[src/rtl/lmsm_pkg.sv]
// Shared types and constants for the LM/SM micro-op sequencer.
package lmsm_pkg;

   localparam int unsigned IR_W   = 16;
   localparam int unsigned MASK_W = 8;

   localparam logic [3:0] OPC_LM = 4'b0110;
   localparam logic [3:0] OPC_SM = 4'b0111;

   typedef enum logic [0:0] {
      StIdle,
      StSeq
   } state_e;

   function automatic logic is_multi(input logic [3:0] opcode);
      return (opcode == OPC_LM) || (opcode == OPC_SM);
   endfunction

endpackage

[src/rtl/lsb_pri_enc.sv]
// Lowest-set-bit priority encoder: index, one-hot, any-set and two-or-more-set flags.
module lsb_pri_enc
   import lmsm_pkg::*;
(
   input  logic [MASK_W-1:0] mask,
   output logic [2:0]        idx,
   output logic [MASK_W-1:0] onehot,
   output logic              any,
   output logic              multi
);

   always_comb begin
      idx = 3'd0;
      // Scan downwards so the lowest set bit is the last one written.
      for (int i = MASK_W - 1; i >= 0; i--) begin
         if (mask[i]) idx = 3'(i);
      end
   end

   assign onehot = mask & (~mask + 1'b1);
   assign any    = |mask;
   assign multi  = |(mask & (mask - 1'b1));

endmodule

[src/rtl/lmsm_sequencer.sv]
// Expands LM/SM instructions into one micro-op per mask bit; passes other instructions through.
// Optional LMSM_PERF_EN adds a saturating perf_count of emitted LM/SM micro-ops.
module lmsm_sequencer
   import lmsm_pkg::*;
(
   input  logic            clk,
   input  logic            rst_n,
   input  logic            in_valid,
   input  logic [IR_W-1:0] in_ir,
   input  logic [IR_W-1:0] in_pc,
   input  logic            id_stall,
   input  logic            flush,
   output logic            out_valid,
   output logic [IR_W-1:0] out_ir,
   output logic [IR_W-1:0] out_pc,
   output logic [2:0]      out_reg,
   output logic [2:0]      out_offset,
   output logic            out_first,
   output logic            out_last,
   output logic            hold_fetch,
   output logic            busy
`ifdef LMSM_PERF_EN
   ,
   output logic [15:0]     perf_count
`endif
);

   state_e              state_q, state_d;
   logic [MASK_W-1:0]   rem_q, rem_d;
   logic [2:0]          cnt_q, cnt_d;

   logic                valid_q, valid_d;
   logic [IR_W-1:0]     ir_q, ir_d;
   logic [IR_W-1:0]     pc_q, pc_d;
   logic [2:0]          reg_q, reg_d;
   logic [2:0]          off_q, off_d;
   logic                first_q, first_d;
   logic                last_q, last_d;

   logic [MASK_W-1:0]   enc_in;
   logic [2:0]          enc_idx;
   logic [MASK_W-1:0]   enc_onehot;
   logic                enc_any;
   logic                enc_multi;
   logic                start;
   logic                in_multi;

   assign start    = in_valid && (state_q == StIdle);
   assign in_multi = is_multi(in_ir[15:12]);
   assign enc_in   = (state_q == StIdle) ? in_ir[MASK_W-1:0] : rem_q;

   lsb_pri_enc u_enc (
      .mask   (enc_in),
      .idx    (enc_idx),
      .onehot (enc_onehot),
      .any    (enc_any),
      .multi  (enc_multi)
   );

   // Released one cycle early so IF/ID presents the next instruction alongside the last micro-op.
   assign hold_fetch = id_stall
                     || (start && in_multi && enc_multi)
                     || ((state_q == StSeq) && enc_multi);

   always_comb begin
      state_d = state_q;
      rem_d   = rem_q;
      cnt_d   = cnt_q;
      valid_d = valid_q;
      ir_d    = ir_q;
      pc_d    = pc_q;
      reg_d   = reg_q;
      off_d   = off_q;
      first_d = first_q;
      last_d  = last_q;

      if (flush) begin
         state_d = StIdle;
         rem_d   = '0;
         cnt_d   = '0;
         valid_d = 1'b0;
      end else if (!id_stall) begin
         unique case (state_q)
            StIdle: begin
               if (start) begin
                  valid_d = 1'b1;
                  pc_d    = in_pc;
                  first_d = 1'b1;
                  off_d   = 3'd0;
                  if (in_multi && enc_any) begin
                     ir_d    = {in_ir[IR_W-1:MASK_W], enc_onehot};
                     reg_d   = enc_idx;
                     last_d  = !enc_multi;
                     rem_d   = in_ir[MASK_W-1:0] & ~enc_onehot;
                     cnt_d   = 3'd1;
                     state_d = enc_multi ? StSeq : StIdle;
                  end else begin
                     ir_d   = in_ir;
                     reg_d  = in_ir[11:9];
                     last_d = 1'b1;
                     rem_d  = '0;
                     cnt_d  = '0;
                  end
               end else begin
                  valid_d = 1'b0;
               end
            end
            StSeq: begin
               valid_d = 1'b1;
               ir_d    = {ir_q[IR_W-1:MASK_W], enc_onehot};
               reg_d   = enc_idx;
               off_d   = cnt_q;
               first_d = 1'b0;
               last_d  = !enc_multi;
               rem_d   = rem_q & ~enc_onehot;
               cnt_d   = cnt_q + 3'd1;
               if (!enc_multi) state_d = StIdle;
            end
            default: state_d = StIdle;
         endcase
      end
   end

   always_ff @(posedge clk or negedge rst_n) begin
      if (!rst_n) begin
         state_q <= StIdle;
         rem_q   <= '0;
         cnt_q   <= '0;
         valid_q <= 1'b0;
         ir_q    <= '0;
         pc_q    <= '0;
         reg_q   <= '0;
         off_q   <= '0;
         first_q <= 1'b0;
         last_q  <= 1'b0;
      end else begin
         state_q <= state_d;
         rem_q   <= rem_d;
         cnt_q   <= cnt_d;
         valid_q <= valid_d;
         ir_q    <= ir_d;
         pc_q    <= pc_d;
         reg_q   <= reg_d;
         off_q   <= off_d;
         first_q <= first_d;
         last_q  <= last_d;
      end
   end

   assign out_valid  = valid_q;
   assign out_ir     = ir_q;
   assign out_pc     = pc_q;
   assign out_reg    = reg_q;
   assign out_offset = off_q;
   assign out_first  = first_q;
   assign out_last   = last_q;
   assign busy       = (state_q == StSeq);

`ifdef LMSM_PERF_EN
   logic [15:0] perf_q;
   logic        emit_multi;

   assign emit_multi = !flush && !id_stall
                     && ((start && in_multi && enc_any) || (state_q == StSeq));

   always_ff @(posedge clk or negedge rst_n) begin
      if (!rst_n) begin
         perf_q <= '0;
      end else if (emit_multi && (perf_q != 16'hFFFF)) begin
         perf_q <= perf_q + 16'd1;
      end
   end

   assign perf_count = perf_q;
`endif

endmodule

[config.mk]
export PLATFORM = ihp-sg13g2
export DESIGN_NAME = lmsm_sequencer
export DESIGN_NICKNAME = d
export VERILOG_FILES = /design/src/rtl/lmsm_pkg.sv /design/src/rtl/lsb_pri_enc.sv /design/src/rtl/lmsm_sequencer.sv
export SDC_FILE = /design/constraint.sdc
export NUM_CORES = 1
export LEC_CHECK = 0
export BUFFER_PORTS_ARGS = -buffer_cell sg13g2_buf_2
export CAP_MARGIN = 20
export CORE_MARGIN = 22
export CORE_UTILIZATION = 53
export CTS_CLUSTER_DIAMETER = 120
export DETAILED_ROUTE_END_ITERATION = 6
export GPL_TIMING_DRIVEN = 0
export PLACE_DENSITY = 0.91
export SLEW_MARGIN = 25
export SYNTH_ARGS = -nofsm -noshare
export SYNTH_HDL_FRONTEND = slang
export SYNTH_SLANG_ARGS = --single-unit
[constraint.sdc]
create_clock -name clk -period 1.7 [get_ports clk]
set_input_delay 0.17 -clock clk [delete_from_list [all_inputs] [get_ports clk]]
set_output_delay 0.17 -clock clk [all_outputs]
set_load 0.01 [all_outputs]
## Word level (Yosys, flattened, before mapping)

Cells that the tools add are included.
Widths: inputs -> output; s select.

| storage, ports and cells | value |
|---|---|
| output and inout port bits | 43 |
| bits in registers | 53 |
| bits of input ports | 37 |

| cells by class | value |
|---|---|
| bitwise operators | 9 |
| equal/unequal tests | 5 |
| multiplexer cells | 42 |
| reductions and logical operators | 15 |
| add/subtract/negate cells | 3 |

Operator list:

| cell | number |
|---|---|
| $mux 8 | 6 |
| $mux 3 | 14 |
| $and 8x8->8 | 4 |
| $pmux 16 s2 | 1 |
| $pmux 3 s2 | 3 |
| $mux 16 | 1 |
| $not 8->8 | 2 |
| $pmux 8 s2 | 1 |
| $reduce_or 8->1 | 2 |
| $mux 1 | 12 |
| $add 8x1->8 const B | 1 |
| $eq 4x3->1 const B | 2 |
| $pmux 1 s2 | 4 |
| $reduce_and 4->1 | 2 |
| $sub 8x1->8 const B | 1 |
| $logic_and 1x1->1 | 5 |
| $add 3x1->3 const B | 1 |
| $logic_or 1x1->1 | 3 |
| $ne 3x3->1 const B | 1 |
| $not 1->1 | 3 |
| $reduce_and 3->1 | 1 |
| $ne 2x1->1 const B | 1 |
| $ne 2x2->1 const B | 1 |
| $reduce_and 2->1 | 1 |
| $logic_not 1->1 | 1 |

## Longest topological paths before layout

Gate-level depths: netlist (run 1).

| depth | value |
|---|---|
| depth after elaboration | 12 |
| mapped depth | 9 |
| gate-level depth less buffers | 6 |

## Hierarchy

A second synthesis (run 1) with hierarchy kept.

| unflattened totals | value |
|---|---|
| cell total of the unflattened synthesis | 247 |
| area total of the unflattened synthesis | 4631.6 sq um |

By module, submodules not included:

| module | seq. area each (sq um) | cells an instance | area each (sq um) | times used |
|---|---|---|---|---|
| lmsm_sequencer | 2596.4 | 213 | 4323.2 | 1 |
| lsb_pri_enc | 0.0 | 34 | 308.4 | 1 |

## Worst setup path before layout (run 1)

OpenSTA, ideal clock, no wires.

| timing path | value |
|---|---|
| kind | reg-to-output |
| start | register state_q (netlist: busy) |
| end | output port hold_fetch |
| cell stages (with the launch flop) | 8 |
| setup slack | 351 ps |
| buffers on the path | 1 |
| data arrival time | 1179 ps |
| cell sequence | dfrbpq_1 > buf_16 > mux2_2 > nor2_2 > nand2_1 > o21ai_1 > and3_1 > o21ai_1 |

| between the ends | value |
|---|---|
| word-level cells in the longest chain between the ends | 7 |
| elaborated cells between the ends (all ways) | 11 |
| those cells by class | add/sub: 1; mux: 1; bitwise: 2; reduce/logical: 7 |

Ends and longest elaborated chain:

| what | line | source |
|---|---|---|
| start: declaration | lmsm_sequencer.sv:28 | `state_e state_q, state_d;` |
| start signal: assignment | lmsm_sequencer.sv:126 | `state_q <= StIdle;` |
| start signal: assignment | lmsm_sequencer.sv:137 | `state_q <= state_d;` |
| $mux 8 | lmsm_sequencer.sv:50 | `assign enc_in = (state_q == StIdle) ? in_ir[MASK_W-1:0] : rem_q;` |
| $sub 8x1->8 | lsb_pri_enc.sv:22 | `assign multi = \|(mask & (mask - 1'b1));` |
| $and 8x8->8 | lsb_pri_enc.sv:22 |  |
| $reduce_or 8->1 | lsb_pri_enc.sv:22 |  |
| $logic_and 1x1->1 | lmsm_sequencer.sv:62 | `\|\| (start && in_multi && enc_multi)` |
| $logic_or 1x1->1 | lmsm_sequencer.sv:62 |  |
| $logic_or 1x1->1 (*) | lmsm_sequencer.sv:63 | `\|\| ((state_q == StSeq) && enc_multi);` |
| end: declaration | lmsm_sequencer.sv:20 | `output logic hold_fetch,` |

Every way passes the cells marked *; elsewhere a longest branch is shown, timed or not.

## Worst setup path after layout (run 1)

| timing path | value |
|---|---|
| start | register state_q (netlist: busy) |
| end | register last_q (netlist: out_last) |

| between the ends | value |
|---|---|
| word-level cells in the longest chain between the ends | 8 |
| elaborated cells between the ends (all ways) | 14 |
| those cells by class | add/sub: 1; eq/ne: 1; mux: 4; bitwise: 2; reduce/logical: 6 |

Ends and longest elaborated chain:

| what | line | source |
|---|---|---|
| $mux 8 | lmsm_sequencer.sv:50 |  |
| $sub 8x1->8 | lsb_pri_enc.sv:22 |  |
| $and 8x8->8 | lsb_pri_enc.sv:22 |  |
| $reduce_or 8->1 | lsb_pri_enc.sv:22 |  |
| $logic_not 1->1 | -- |  |
| $mux 1 | lmsm_sequencer.sv:90 | `if (in_multi && enc_any) begin` |
| $mux 1 | lmsm_sequencer.sv:85 | `if (start) begin` |
| $pmux 1 s2 | lmsm_sequencer.sv:83 | `unique case (state_q)` |
| end signal: assignment | lmsm_sequencer.sv:146 | `last_q <= last_d;` |
| end: declaration | lmsm_sequencer.sv:38 | `logic last_q, last_d;` |

Parallel ways exist; a longest one is shown, timed or not. The select of a mux whose other input is x is not followed.
A chain may end at the register's enable or synchronous reset.

==> reports/results.txt, run 1 <==
Count of different cell masters after synthesis - 28
Yosys warnings - 1
Ports - 80
Root Buffer - buf_4
Critical Path Start Type - flip-flop
P per Cell Area - 457 nW/µm²
Crit path max fanout - 8
Vias in the first global route - 2,693
Most used cell, CP - buf_1
Critical path class - flip-flop to flip-flop
Residual DRC count - 0
Cell count after synthesis - 272
Final nets - 445
Worst flop-to-flop path startpoint - busy
Wl on Metal2 - 6330 µm
Die Ht - 139 µm
Syn_area_per_cell - 17.7 µm²
Slew margin rel. - 84.9%
DR pass1 iterations - 5
Placed cell count - 373
DRT iter0 DRCs - 274
FILL cells - 408
Core box area - 8980 µm²
Post-route ant nets - 0
TAP cells - 0
Final setup TNS - -0.111 ns
R2R depth - 12
Die area - 19,400 µm²
Min Tclk post-route - 1.74 ns
Cell taking the most area after synthesis - dfrbpq_1
Die X-Extent - 139 µm
Vias per inst - 6.89
Layout Skew - 0.00378 ns
Fin crit share - 102%
FF+latch count, synth - 52
CTS tree - built
DP Wirelength - 9060 µm
Sequential area share after synthesis - 52.8%
CTS clock-pin slew for the worst setup and hold paths - 0.05 ns
Core Rows - 25
Multi-input gate area - 2080 µm²
Starting Density - 53.7%
Critical Path Stages - 12
Net Count, Synth - 309
CP max stage delay - 0.24 ns
Post-Syn Area - 4820 µm²
Worst endpoint required time - 1.81 ns
Worst path slowest cell - a221oi_1
Worst VDD drop - 5.01 mV
Final setup vio count - 3
Yosys top cell area share - 52.8%
Final Hold Fails - 0
Reg2reg setup slack - -0.04 ns
CTS Buf Count - 9
Achievable Freq - 574 MHz
Worst-skew pair later-pin latency - 0.24 ns
CP endpoint kind - flip-flop
Failing checks - setup timing
DR WL/cell - 32.2 µm
Setup crit end - out_last
First-pass GRT wire length - 18,400 µm
Final slew viol count - 0
Reg2Reg Capture Point - out_last
Worst setup startpoint - busy
Final worst slack - -0.0420 ns
Layout overhead on the synthesized area - 29.2%
CP bufs+invs - 6
Via count - 2,825
Crit path DAT - 1.85 ns
Max cap viols - 0
ANT cells - 0
Worst slew pin tran - 0.379 ns
Unrepaired setup endpoints after global routing - yes
Total GRT Usage - 8.63%
Max-fanout violation count - 0
Leak pwr - 0.221 µW
Register area - 2550 µm²
Highest metal used - Metal5
CTS sink count - 52
Outcome - finished, violations left
DR WL Metal3 - 5480 µm
Post-Layout Cell Count - 410
Port Buffers - 79
Global route overflow - 0
Final Wtd Congestion - 0.550
Drt total wl - 13,200 µm
H-Tree Depth - 3
Max clock buf depth - 2
CP top delay family - buffers and inverters
Synth Flop Type - dfrbpq_1
Pin count of the biggest net entering global routing - 9
Hold crit path type - primary input to flip-flop
Share of layout cells above drive strength 1 - 29.5%
Detail Route Metal4 WL - 1350 µm
Initial antenna violation count - 0
Synth area leaders - dfrbpq_1 53%, mux2_1 10%, o21ai_1 5.5%
Worst-path cell chain - buf_8, mux2_2, nor2_2, nand2_2, a221oi_1, buf_1, buf_1, buf_1, buf_2, buf_2, nand3_1, a22oi_1
[worst min path at each step]
stage                          from         to  slack, ns  cells after the start
final                         flush       busy        0.1                      2
after global routing          flush       busy       0.08                      2
after CTS                     flush       busy       0.08                      2
after detailed placement  out_ir[1]  out_ir[1]       0.27                      2
after global placement    out_ir[0]  out_ir[0]       0.27                      2
after floorplan               flush       busy       0.23                      1
[synth_stat cells, types with 3 or more instances]
| cell | number |
|---|---|
| nor2_1 | 10 |
| nand2b_1 | 3 |
| a21oi_1 | 27 |
| buf_2 | 6 |
| and2_1 | 6 |
| nor3_1 | 7 |
| dfrbpq_1 | 52 |
| a21o_1 | 11 |
| nand4_1 | 3 |
| nor4_1 | 4 |
| nand2_1 | 27 |
| a221oi_1 | 4 |
| a22oi_1 | 9 |
| o21ai_1 | 29 |
| mux2_1 | 27 |
| nand3_1 | 8 |
| buf_1 | 6 |
| nor2b_1 | 5 |
| inv_1 | 16 |
[metrics by stage]
stage	instance area, µm²	hold slack, ns	utilization, %	power (µW)	setup WS, ns
2_1_floorplan	4820	0.226	-	2110	0.351
3_3_place_gp	5540	0.271	61.7	2330	0.0937
3_5_place_dp	5700	0.275	63.5	2360	-0.318
4_1_cts	6110	0.0838	68.1	2840	0.00606
5_1_grt	6230	0.0829	69.4	2940	-0.0896
6_report	6230	0.0977	69.4	2850	-0.0420
[final cells by class]
type	instances	area share, %
flip-flops and latches	52	40.9
plain buffers	11	2.62
multi-input cells	191	33.3
repair buffers	127	19.3
clock inverters	4	0.349
clock buffers	9	2.10
inverters	16	1.43
[cells in the final DEF, fill, tap and decap left out, drive strengths merged, types with 3 or more instances in the layout]
cell type / netlist / layout
a21o: 11 / 11
a21oi: 28 / 28
a221oi: 4 / 4
a22oi: 9 / 9
and2: 6 / 6
buf: 13 / 147
dfrbpq: 52 / 52
inv: 16 / 20
mux2: 29 / 29
nand2: 28 / 28
nand2b: 3 / 3
nand3: 8 / 8
nand4: 3 / 3
nor2: 11 / 11
nor2b: 5 / 5
nor3: 7 / 7
nor4: 4 / 4
o21ai: 29 / 29
[routing by layer]
layer,vias to the layer above,global-route usage [%]
Metal3,237,13.0
Metal5,-,0
Metal2,1295,22.0
Metal4,8,0.726
Metal1,1285,-
[logic make-up (layout without fill, tap and decap cells)]
group | Yosys count | in the layout | share of synthesized area [%]
mux | 29 | 29 | 11.0
buf+inv | 29 | 167 | 4.78
flops | 52 | 52 | 52.8
simple gates | 81 | 81 | 14.5
compound gates | 81 | 81 | 17.0
[where the power goes]
| part | switching, µW | internal, µW |
|---|---|---|
| logic | 241 | 236 |
| clock network | 265 | 202 |
| registers | 58.9 | 1850 |
[what timing repair did]
action                     CTS  global route
setup buffers               17            10
cloned                       0             0
gates resized for setup     27            11
hold buffers                 0             0
setup endpoints to repair   42            27
pin swaps                    5            10
Note: power is estimated with default switching activity, not from simulation.
==> run 2, diff against run 1 <==
--- a/config.mk
+++ b/config.mk
@@ -8,12 +8,12 @@
 export BUFFER_PORTS_ARGS = -buffer_cell sg13g2_buf_2
 export CAP_MARGIN = 20
 export CORE_MARGIN = 22
-export CORE_UTILIZATION = 53
-export CTS_CLUSTER_DIAMETER = 120
+export CORE_UTILIZATION = 52
 export DETAILED_ROUTE_END_ITERATION = 6
 export GPL_TIMING_DRIVEN = 0
-export PLACE_DENSITY = 0.91
+export PLACE_DENSITY = 0.9
 export SLEW_MARGIN = 25
 export SYNTH_ARGS = -nofsm -noshare
 export SYNTH_HDL_FRONTEND = slang
+export SYNTH_HIERARCHICAL = 1
 export SYNTH_SLANG_ARGS = --single-unit
==> run 2 against run 1 <==
Effect of this change: the flow still finishes with violations (setup timing); critical path depth down 2; wire length down 11%; core utilization down 0.069 points; register-to-register slack better by 0.02 ns; synthesized cell count down 9.2%; power about the same; flip-flop and latch count up 1; highest routed layer unchanged; cell area down 5.1%; non-clock buffer count down 4; die area down 1.5%; largest cell class unchanged; via count down 14%; global-route usage down 0.63 points.
==> reports/results.txt, run 2 <==
Outcome - finished, violations left
Failing checks - setup timing
Die area - 19,100 µm²
Worst VDD drop - 5.54 mV
FILL cells - 366
Gr busiest metal - Metal2
DR WL/cell - 30.6 µm
Critical path class - flip-flop to output pin
Synth area leaders - dfrbpq_1 56%, mux2_1 13%, a21oi_1 4.5%
Count of different cell masters after synthesis - 24
Die Ht - 138 µm
CP max stage delay - 0.26 ns
Cell count after synthesis - 247
Die X-Extent - 138 µm
FF+latch count, synth - 53
WHS - 0.134 ns
Total GRT Usage - 8.00%
Most frequent cells in the layout - 84 x buf_2, 52 x dfrbpq_1, 45 x buf_1
Worst-skew pair later-pin latency - 0.23 ns
Post-route cell area - 5920 µm²
Worst-path cell chain - buf_16, mux2_2, nor4_2, buf_2, nand2_2, o21ai_1, nand3_1, inv_1, o21ai_1, buf_2
Final worst slack - -0.0267 ns
Core Rows - 24
Max cap viols - 0
H-Tree Depth - 3
DRT iter0 DRCs - 174
Layout overhead on the synthesized area - 27.8%
Unrepaired setup endpoints after global routing - yes
Share of layout cells above drive strength 1 - 30.1%
Port Buffers - 79
CTS Hold Bufs - 0
Total Power - 2850 µW
Final nets - 418
Crit path DAT - 1.56 ns
Yosys warnings - 4
Achievable Freq - 579 MHz
Synth Flop Type - dfrbpq_1
Core box area - 8530 µm²
Initial antenna violation count - 0
Root Buffer - buf_4
Slew margin rel. - 81.8%
CTS sink count - 53
Final Wtd Congestion - 0.579
P per Cell Area - 481 nW/µm²
GR Util Metal3 - 12.8%
Final slew viol count - 0
DP Wirelength - 8600 µm
GR Util Metal4 - 0.460%
Critical Path Start Type - flip-flop
Pin count of the biggest net entering global routing - 9
First-pass GRT wire length - 17,000 µm
TAP cells - 0
Max clock buf depth - 2
Residual DRC count - 0
Vias in the first global route - 2,389
Global route overflow - 0
DR pass1 iterations - 4
Vias per inst - 6.38
Hold crit path type - primary input to flip-flop
Max-fanout violation count - 0
Via count - 2,437
Drt total wl - 11,700 µm
Most frequent cell after synthesis - dfrbpq_1
CTS clock-pin slew for the worst setup and hold paths - 0.05 ns
Worst endpoint required time - 1.53 ns
ANT cells - 0
Syn_area_per_cell - 18.8 µm²
Top cells by count, synth - 53 x dfrbpq_1, 33 x mux2_1, 25 x nand2_1
Placed cell area - 5480 µm²
Leak pwr - 0.211 µW
GR Util Metal2 - 19.6%
Cell taking the most area after synthesis - dfrbpq_1
Reg2reg setup slack - -0.02 ns
Sequential area share after synthesis - 56.1%
Layout Skew - 0.00563 ns
Final Hold Fails - 0
Yosys top cell area share - 56.1%
Worst path slowest cell - dfrbpq_2
Post-route ant nets - 0
Ports - 80
Starting Density - 54.3%
Min Tclk post-route - 1.73 ns
Commonest non-fill, non-tap cell in the layout - buf_2
Crit path max fanout - 8
Net Count, Synth - 284
Worst slew pin tran - 0.456 ns
CP endpoint kind - output pin
Fin crit share - 102%
CTS Buf Count - 9
Final setup vio count - 2
Post-Syn Area - 4630 µm²
CTS tree - built
==> run 2: final timing paths <==
path / cells past startpoint / start / endpoint
max: 10 / busy / hold_fetch
min: 2 / in_pc[10] / out_pc[10]
max reg2reg: 14 / busy / out_last
min reg2reg: 2 / out_first / out_first
max in group asynchronous: 4 / rst_n / out_ir[8]
min in group asynchronous: 2 / rst_n / out_pc[8]
==> run 2: per-layer routing <==
metal	part of all wire [%]	routed length (µm)
Metal5	0.31	36
Metal4	6.9	802
Metal3	45	5250
Metal2	48	5590
==> run 2: final cells by class <==
type	count	area, µm²	area share, %
repair buffers	125	1090	18.4
plain buffers	9	140	2.36
inverters	22	120	2.02
clock buffers	9	131	2.21
multi-input cells	161	1830	30.8
flip-flops and latches	53	2600	43.9
clock inverters	3	16.3	0.276
==> run 2: worst max-delay path: cells and delay by family, from the launching register on <==
kind	cells	cell delay [ns]
simple gates	3	0.34
compound gates	2	0.13
mux	1	0.20
buf+inv	4	0.40
flops	1	0.26
==> run 2: kinds of logic after synthesis <==
family | after synthesis | share of synthesized area, %
simple gates | 69 | 13.1
mux | 33 | 12.9
buf+inv | 33 | 5.41
compound gates | 59 | 12.5
flops | 53 | 56.1
==> run 2: metrics by stage <==
stage / instances / setup WS, ns / utilization, % / TNS, ns
after CTS: 378 / -0.0274 / 69.1 / -0.0274
after global routing: 382 / -0.101 / 69.3 / -0.379
after floorplan: 247 / 0.0650 / - / 0
after detailed placement: 343 / -0.494 / 64.2 / -7.27
final: 382 / -0.0267 / 69.3 / -0.0440
after global placement: 326 / -0.147 / 62.7 / -1.64
==> run 2: what timing repair did <==
action | CTS | global route
resized for setup | 16 | 12
pin swaps | 6 | 13
setup buffers | 23 | 8
setup endpoints to repair | 23 | 20
==> run 2: power breakdown <==
| part | switching (µW) | internal [µW] |
|---|---|---|
| logic | 229 | 229 |
| clock network | 259 | 201 |
| registers | 57.0 | 1870 |
| total | 545 | 2300 |
==> run 3, diff against run 2 <==
--- a/config.mk
+++ b/config.mk
@@ -9,9 +9,11 @@
 export CAP_MARGIN = 20
 export CORE_MARGIN = 22
 export CORE_UTILIZATION = 52
+export CTS_CLUSTER_SIZE = 5
 export DETAILED_ROUTE_END_ITERATION = 6
 export GPL_TIMING_DRIVEN = 0
 export PLACE_DENSITY = 0.9
+export SKIP_CTS_REPAIR_TIMING = 1
 export SLEW_MARGIN = 25
 export SYNTH_ARGS = -nofsm -noshare
 export SYNTH_HDL_FRONTEND = slang
==> constraint.sdc (replaced) <==
create_clock -name clk -period 1.7 [get_ports clk]
set_input_delay 0.17 -clock clk [delete_from_list [all_inputs] [get_ports clk]]
set_output_delay 0.17 -clock clk [all_outputs]
set_load 0.005 [all_outputs]
==> run 3 against run 2 <==
Effect of this change: the flow still finishes with violations (setup timing); critical endpoint is now out_ir[5]; sequential power about the same; cell area up 0.80%; largest power group unchanged; critical path type is now flip-flop to flip-flop; first-iteration DRC count down 3.4%.
==> reports/results.txt, run 3 (same netlist as run 2, synthesis figures left out) <==
Leak pwr - 0.209 µW
Switching Fraction - 18.3%
Hold crit path type - primary input to flip-flop
Final worst slack - -0.0416 ns
DR pass1 iterations - 4
Residual DRC count - 0
Commonest non-fill, non-tap cell in the layout - buf_2
Worst slew pin tran - 0.485 ns
CTS tree - built
Layout overhead on the synthesized area - 28.8%
Final slew viol count - 0
TAP cells - 0
CP max stage delay - 0.21 ns
Vias per inst - 6.15
Unrepaired setup endpoints after global routing - yes
Min Tclk post-route - 1.74 ns
Part of the power in combinational logic - 15.2%
Final Wtd Congestion - 0.582
CTS sink count - 53
DR WL/cell - 29.3 µm
Critical Path Start Type - flip-flop
DRT iter0 DRCs - 168
Starting Density - 54.3%
Pin count of the biggest net entering global routing - 9
Core Rows - 24
Final setup TNS - -0.282 ns
H-Tree Depth - 3
CP endpoint kind - flip-flop
Port Buffers - 79
Crit path max fanout - 8
Post-route cell area - 5970 µm²
Outcome - finished, violations left
Core box area - 8530 µm²
Crit path DAT - 1.84 ns
Root Buffer - buf_4
Share of layout cells above drive strength 1 - 33.2%
Drt total wl - 11,100 µm
Fin crit share - 102%
Clock power share - 16.4%
Worst endpoint required time - 1.80 ns
Layout Skew - 0.00737 ns
Worst VDD drop - 3.34 mV
Ports - 80
Worst-skew pair later-pin latency - 0.23 ns
Max-fanout violation count - 0
WHS - 0.122 ns
ANT cells - 0
Post-route ant nets - 0
CTS clock-pin slew for the worst setup and hold paths - 0.05 ns
Switching Power - 515 µW
First-pass GRT wire length - 15,600 µm
DP Wirelength - 8280 µm
Cell Int Power - 2300 µW
Total GRT Usage - 7.39%
Critical path class - flip-flop to flip-flop
Final Hold Fails - 0
Placed cell area - 5470 µm²
Most frequent cells in the layout - 83 x buf_2, 52 x dfrbpq_1, 39 x buf_1
Failing checks - setup timing
Reg power frac - 68.4%
Achievable Freq - 574 MHz
Global route overflow - 0
Worst-path cell chain - buf_8, buf_16, buf_16, mux2_2, nor4_2, and2_1, nand2_1, nor2b_2, buf_1, a21oi_2, buf_8, a21oi_1, a22oi_1
Final nets - 413
CP top delay family - simple AND/OR/NAND/NOR gates
Die area - 19,100 µm²
Pre-CTS WS - -0.474 ns
Max cap viols - 0
Via count - 2,317
P per Cell Area - 473 nW/µm²
Final setup vio count - 12
Initial antenna violation count - 0
Die X-Extent - 138 µm
CP bufs+invs - 5
Slew margin rel. - 80.7%
Vias in the first global route - 2,215
Die Ht - 138 µm
Worst path slowest cell - mux2_2
CTS Buf Count - 9
Max clock buf depth - 2
-- run 3: cell types whose count changed in the layout (fill, tap and decap cells not counted), moves of 2 or more --
cell     delta
mux2_2      +2
nand2_1     -8
nand2_2     +8
buf_1       -6
mux2_1      -2
-- run 3: layout make-up --
class	count	area, µm²
Multi-Input combinational cell	161	1860
Fill cell	362	2570
Clock buffer	9	131
Buffer	10	163
Sequential cell	53	2600
Inverter	22	120
Clock inverter	3	16.3
Timing Repair Buffer	119	1080
-- run 3: worst paths after layout --
kind / from / endpoint / slack, ns / cells after the start
max: busy / out_ir[5] / -0.04 / 13
min: flush / busy / 0.12 / 2
max reg2reg: busy / out_ir[5] / -0.04 / 13
min reg2reg: out_first / out_first / 0.28 / 2
max in group asynchronous: rst_n / out_ir[1] / 0.61 / 5
min in group asynchronous: rst_n / out_reg[0] / 0.28 / 2
-- run 3: power groups by stage --
stage	combinational, µW	sequential (µW)	clock [µW]
after floorplan	160	1940	0
after detailed placement	400	1950	0
after global routing	465	1940	508
after CTS	406	1930	468
final	429	1930	461
after global placement	381	1940	0
-- run 3: per-layer routing --
metal   wire, µm  global-route usage, %  vias up
Metal1         -                      -     1149
Metal2      5270                   17.5     1084
Metal3      5210                   12.6       81
Metal4       558                 0.0242        3
Metal5        12                      0        -
-- run 3: metrics by stage --
stage                     power (µW)  util, %  instances
final                           2820     69.9        377
after floorplan                 2100        -        247
after detailed placement        2350     64.1        343
after global placement          2320     62.7        326
after global routing            2910     69.9        377
after CTS                       2800     65.8        355
-- run 3: worst register-to-register path, stage delays in order, from the launching register on --
cell and delay, ns:
dfrbpq_2 0.20, buf_8 0.08, buf_16 0.07, buf_16 0.07
mux2_2 0.21, nor4_2 0.21, and2_1 0.15, nand2_1 0.06
nor2b_2 0.10, buf_1 0.08, a21oi_2 0.11, buf_8 0.11
a21oi_1 0.06, a22oi_1 0.10
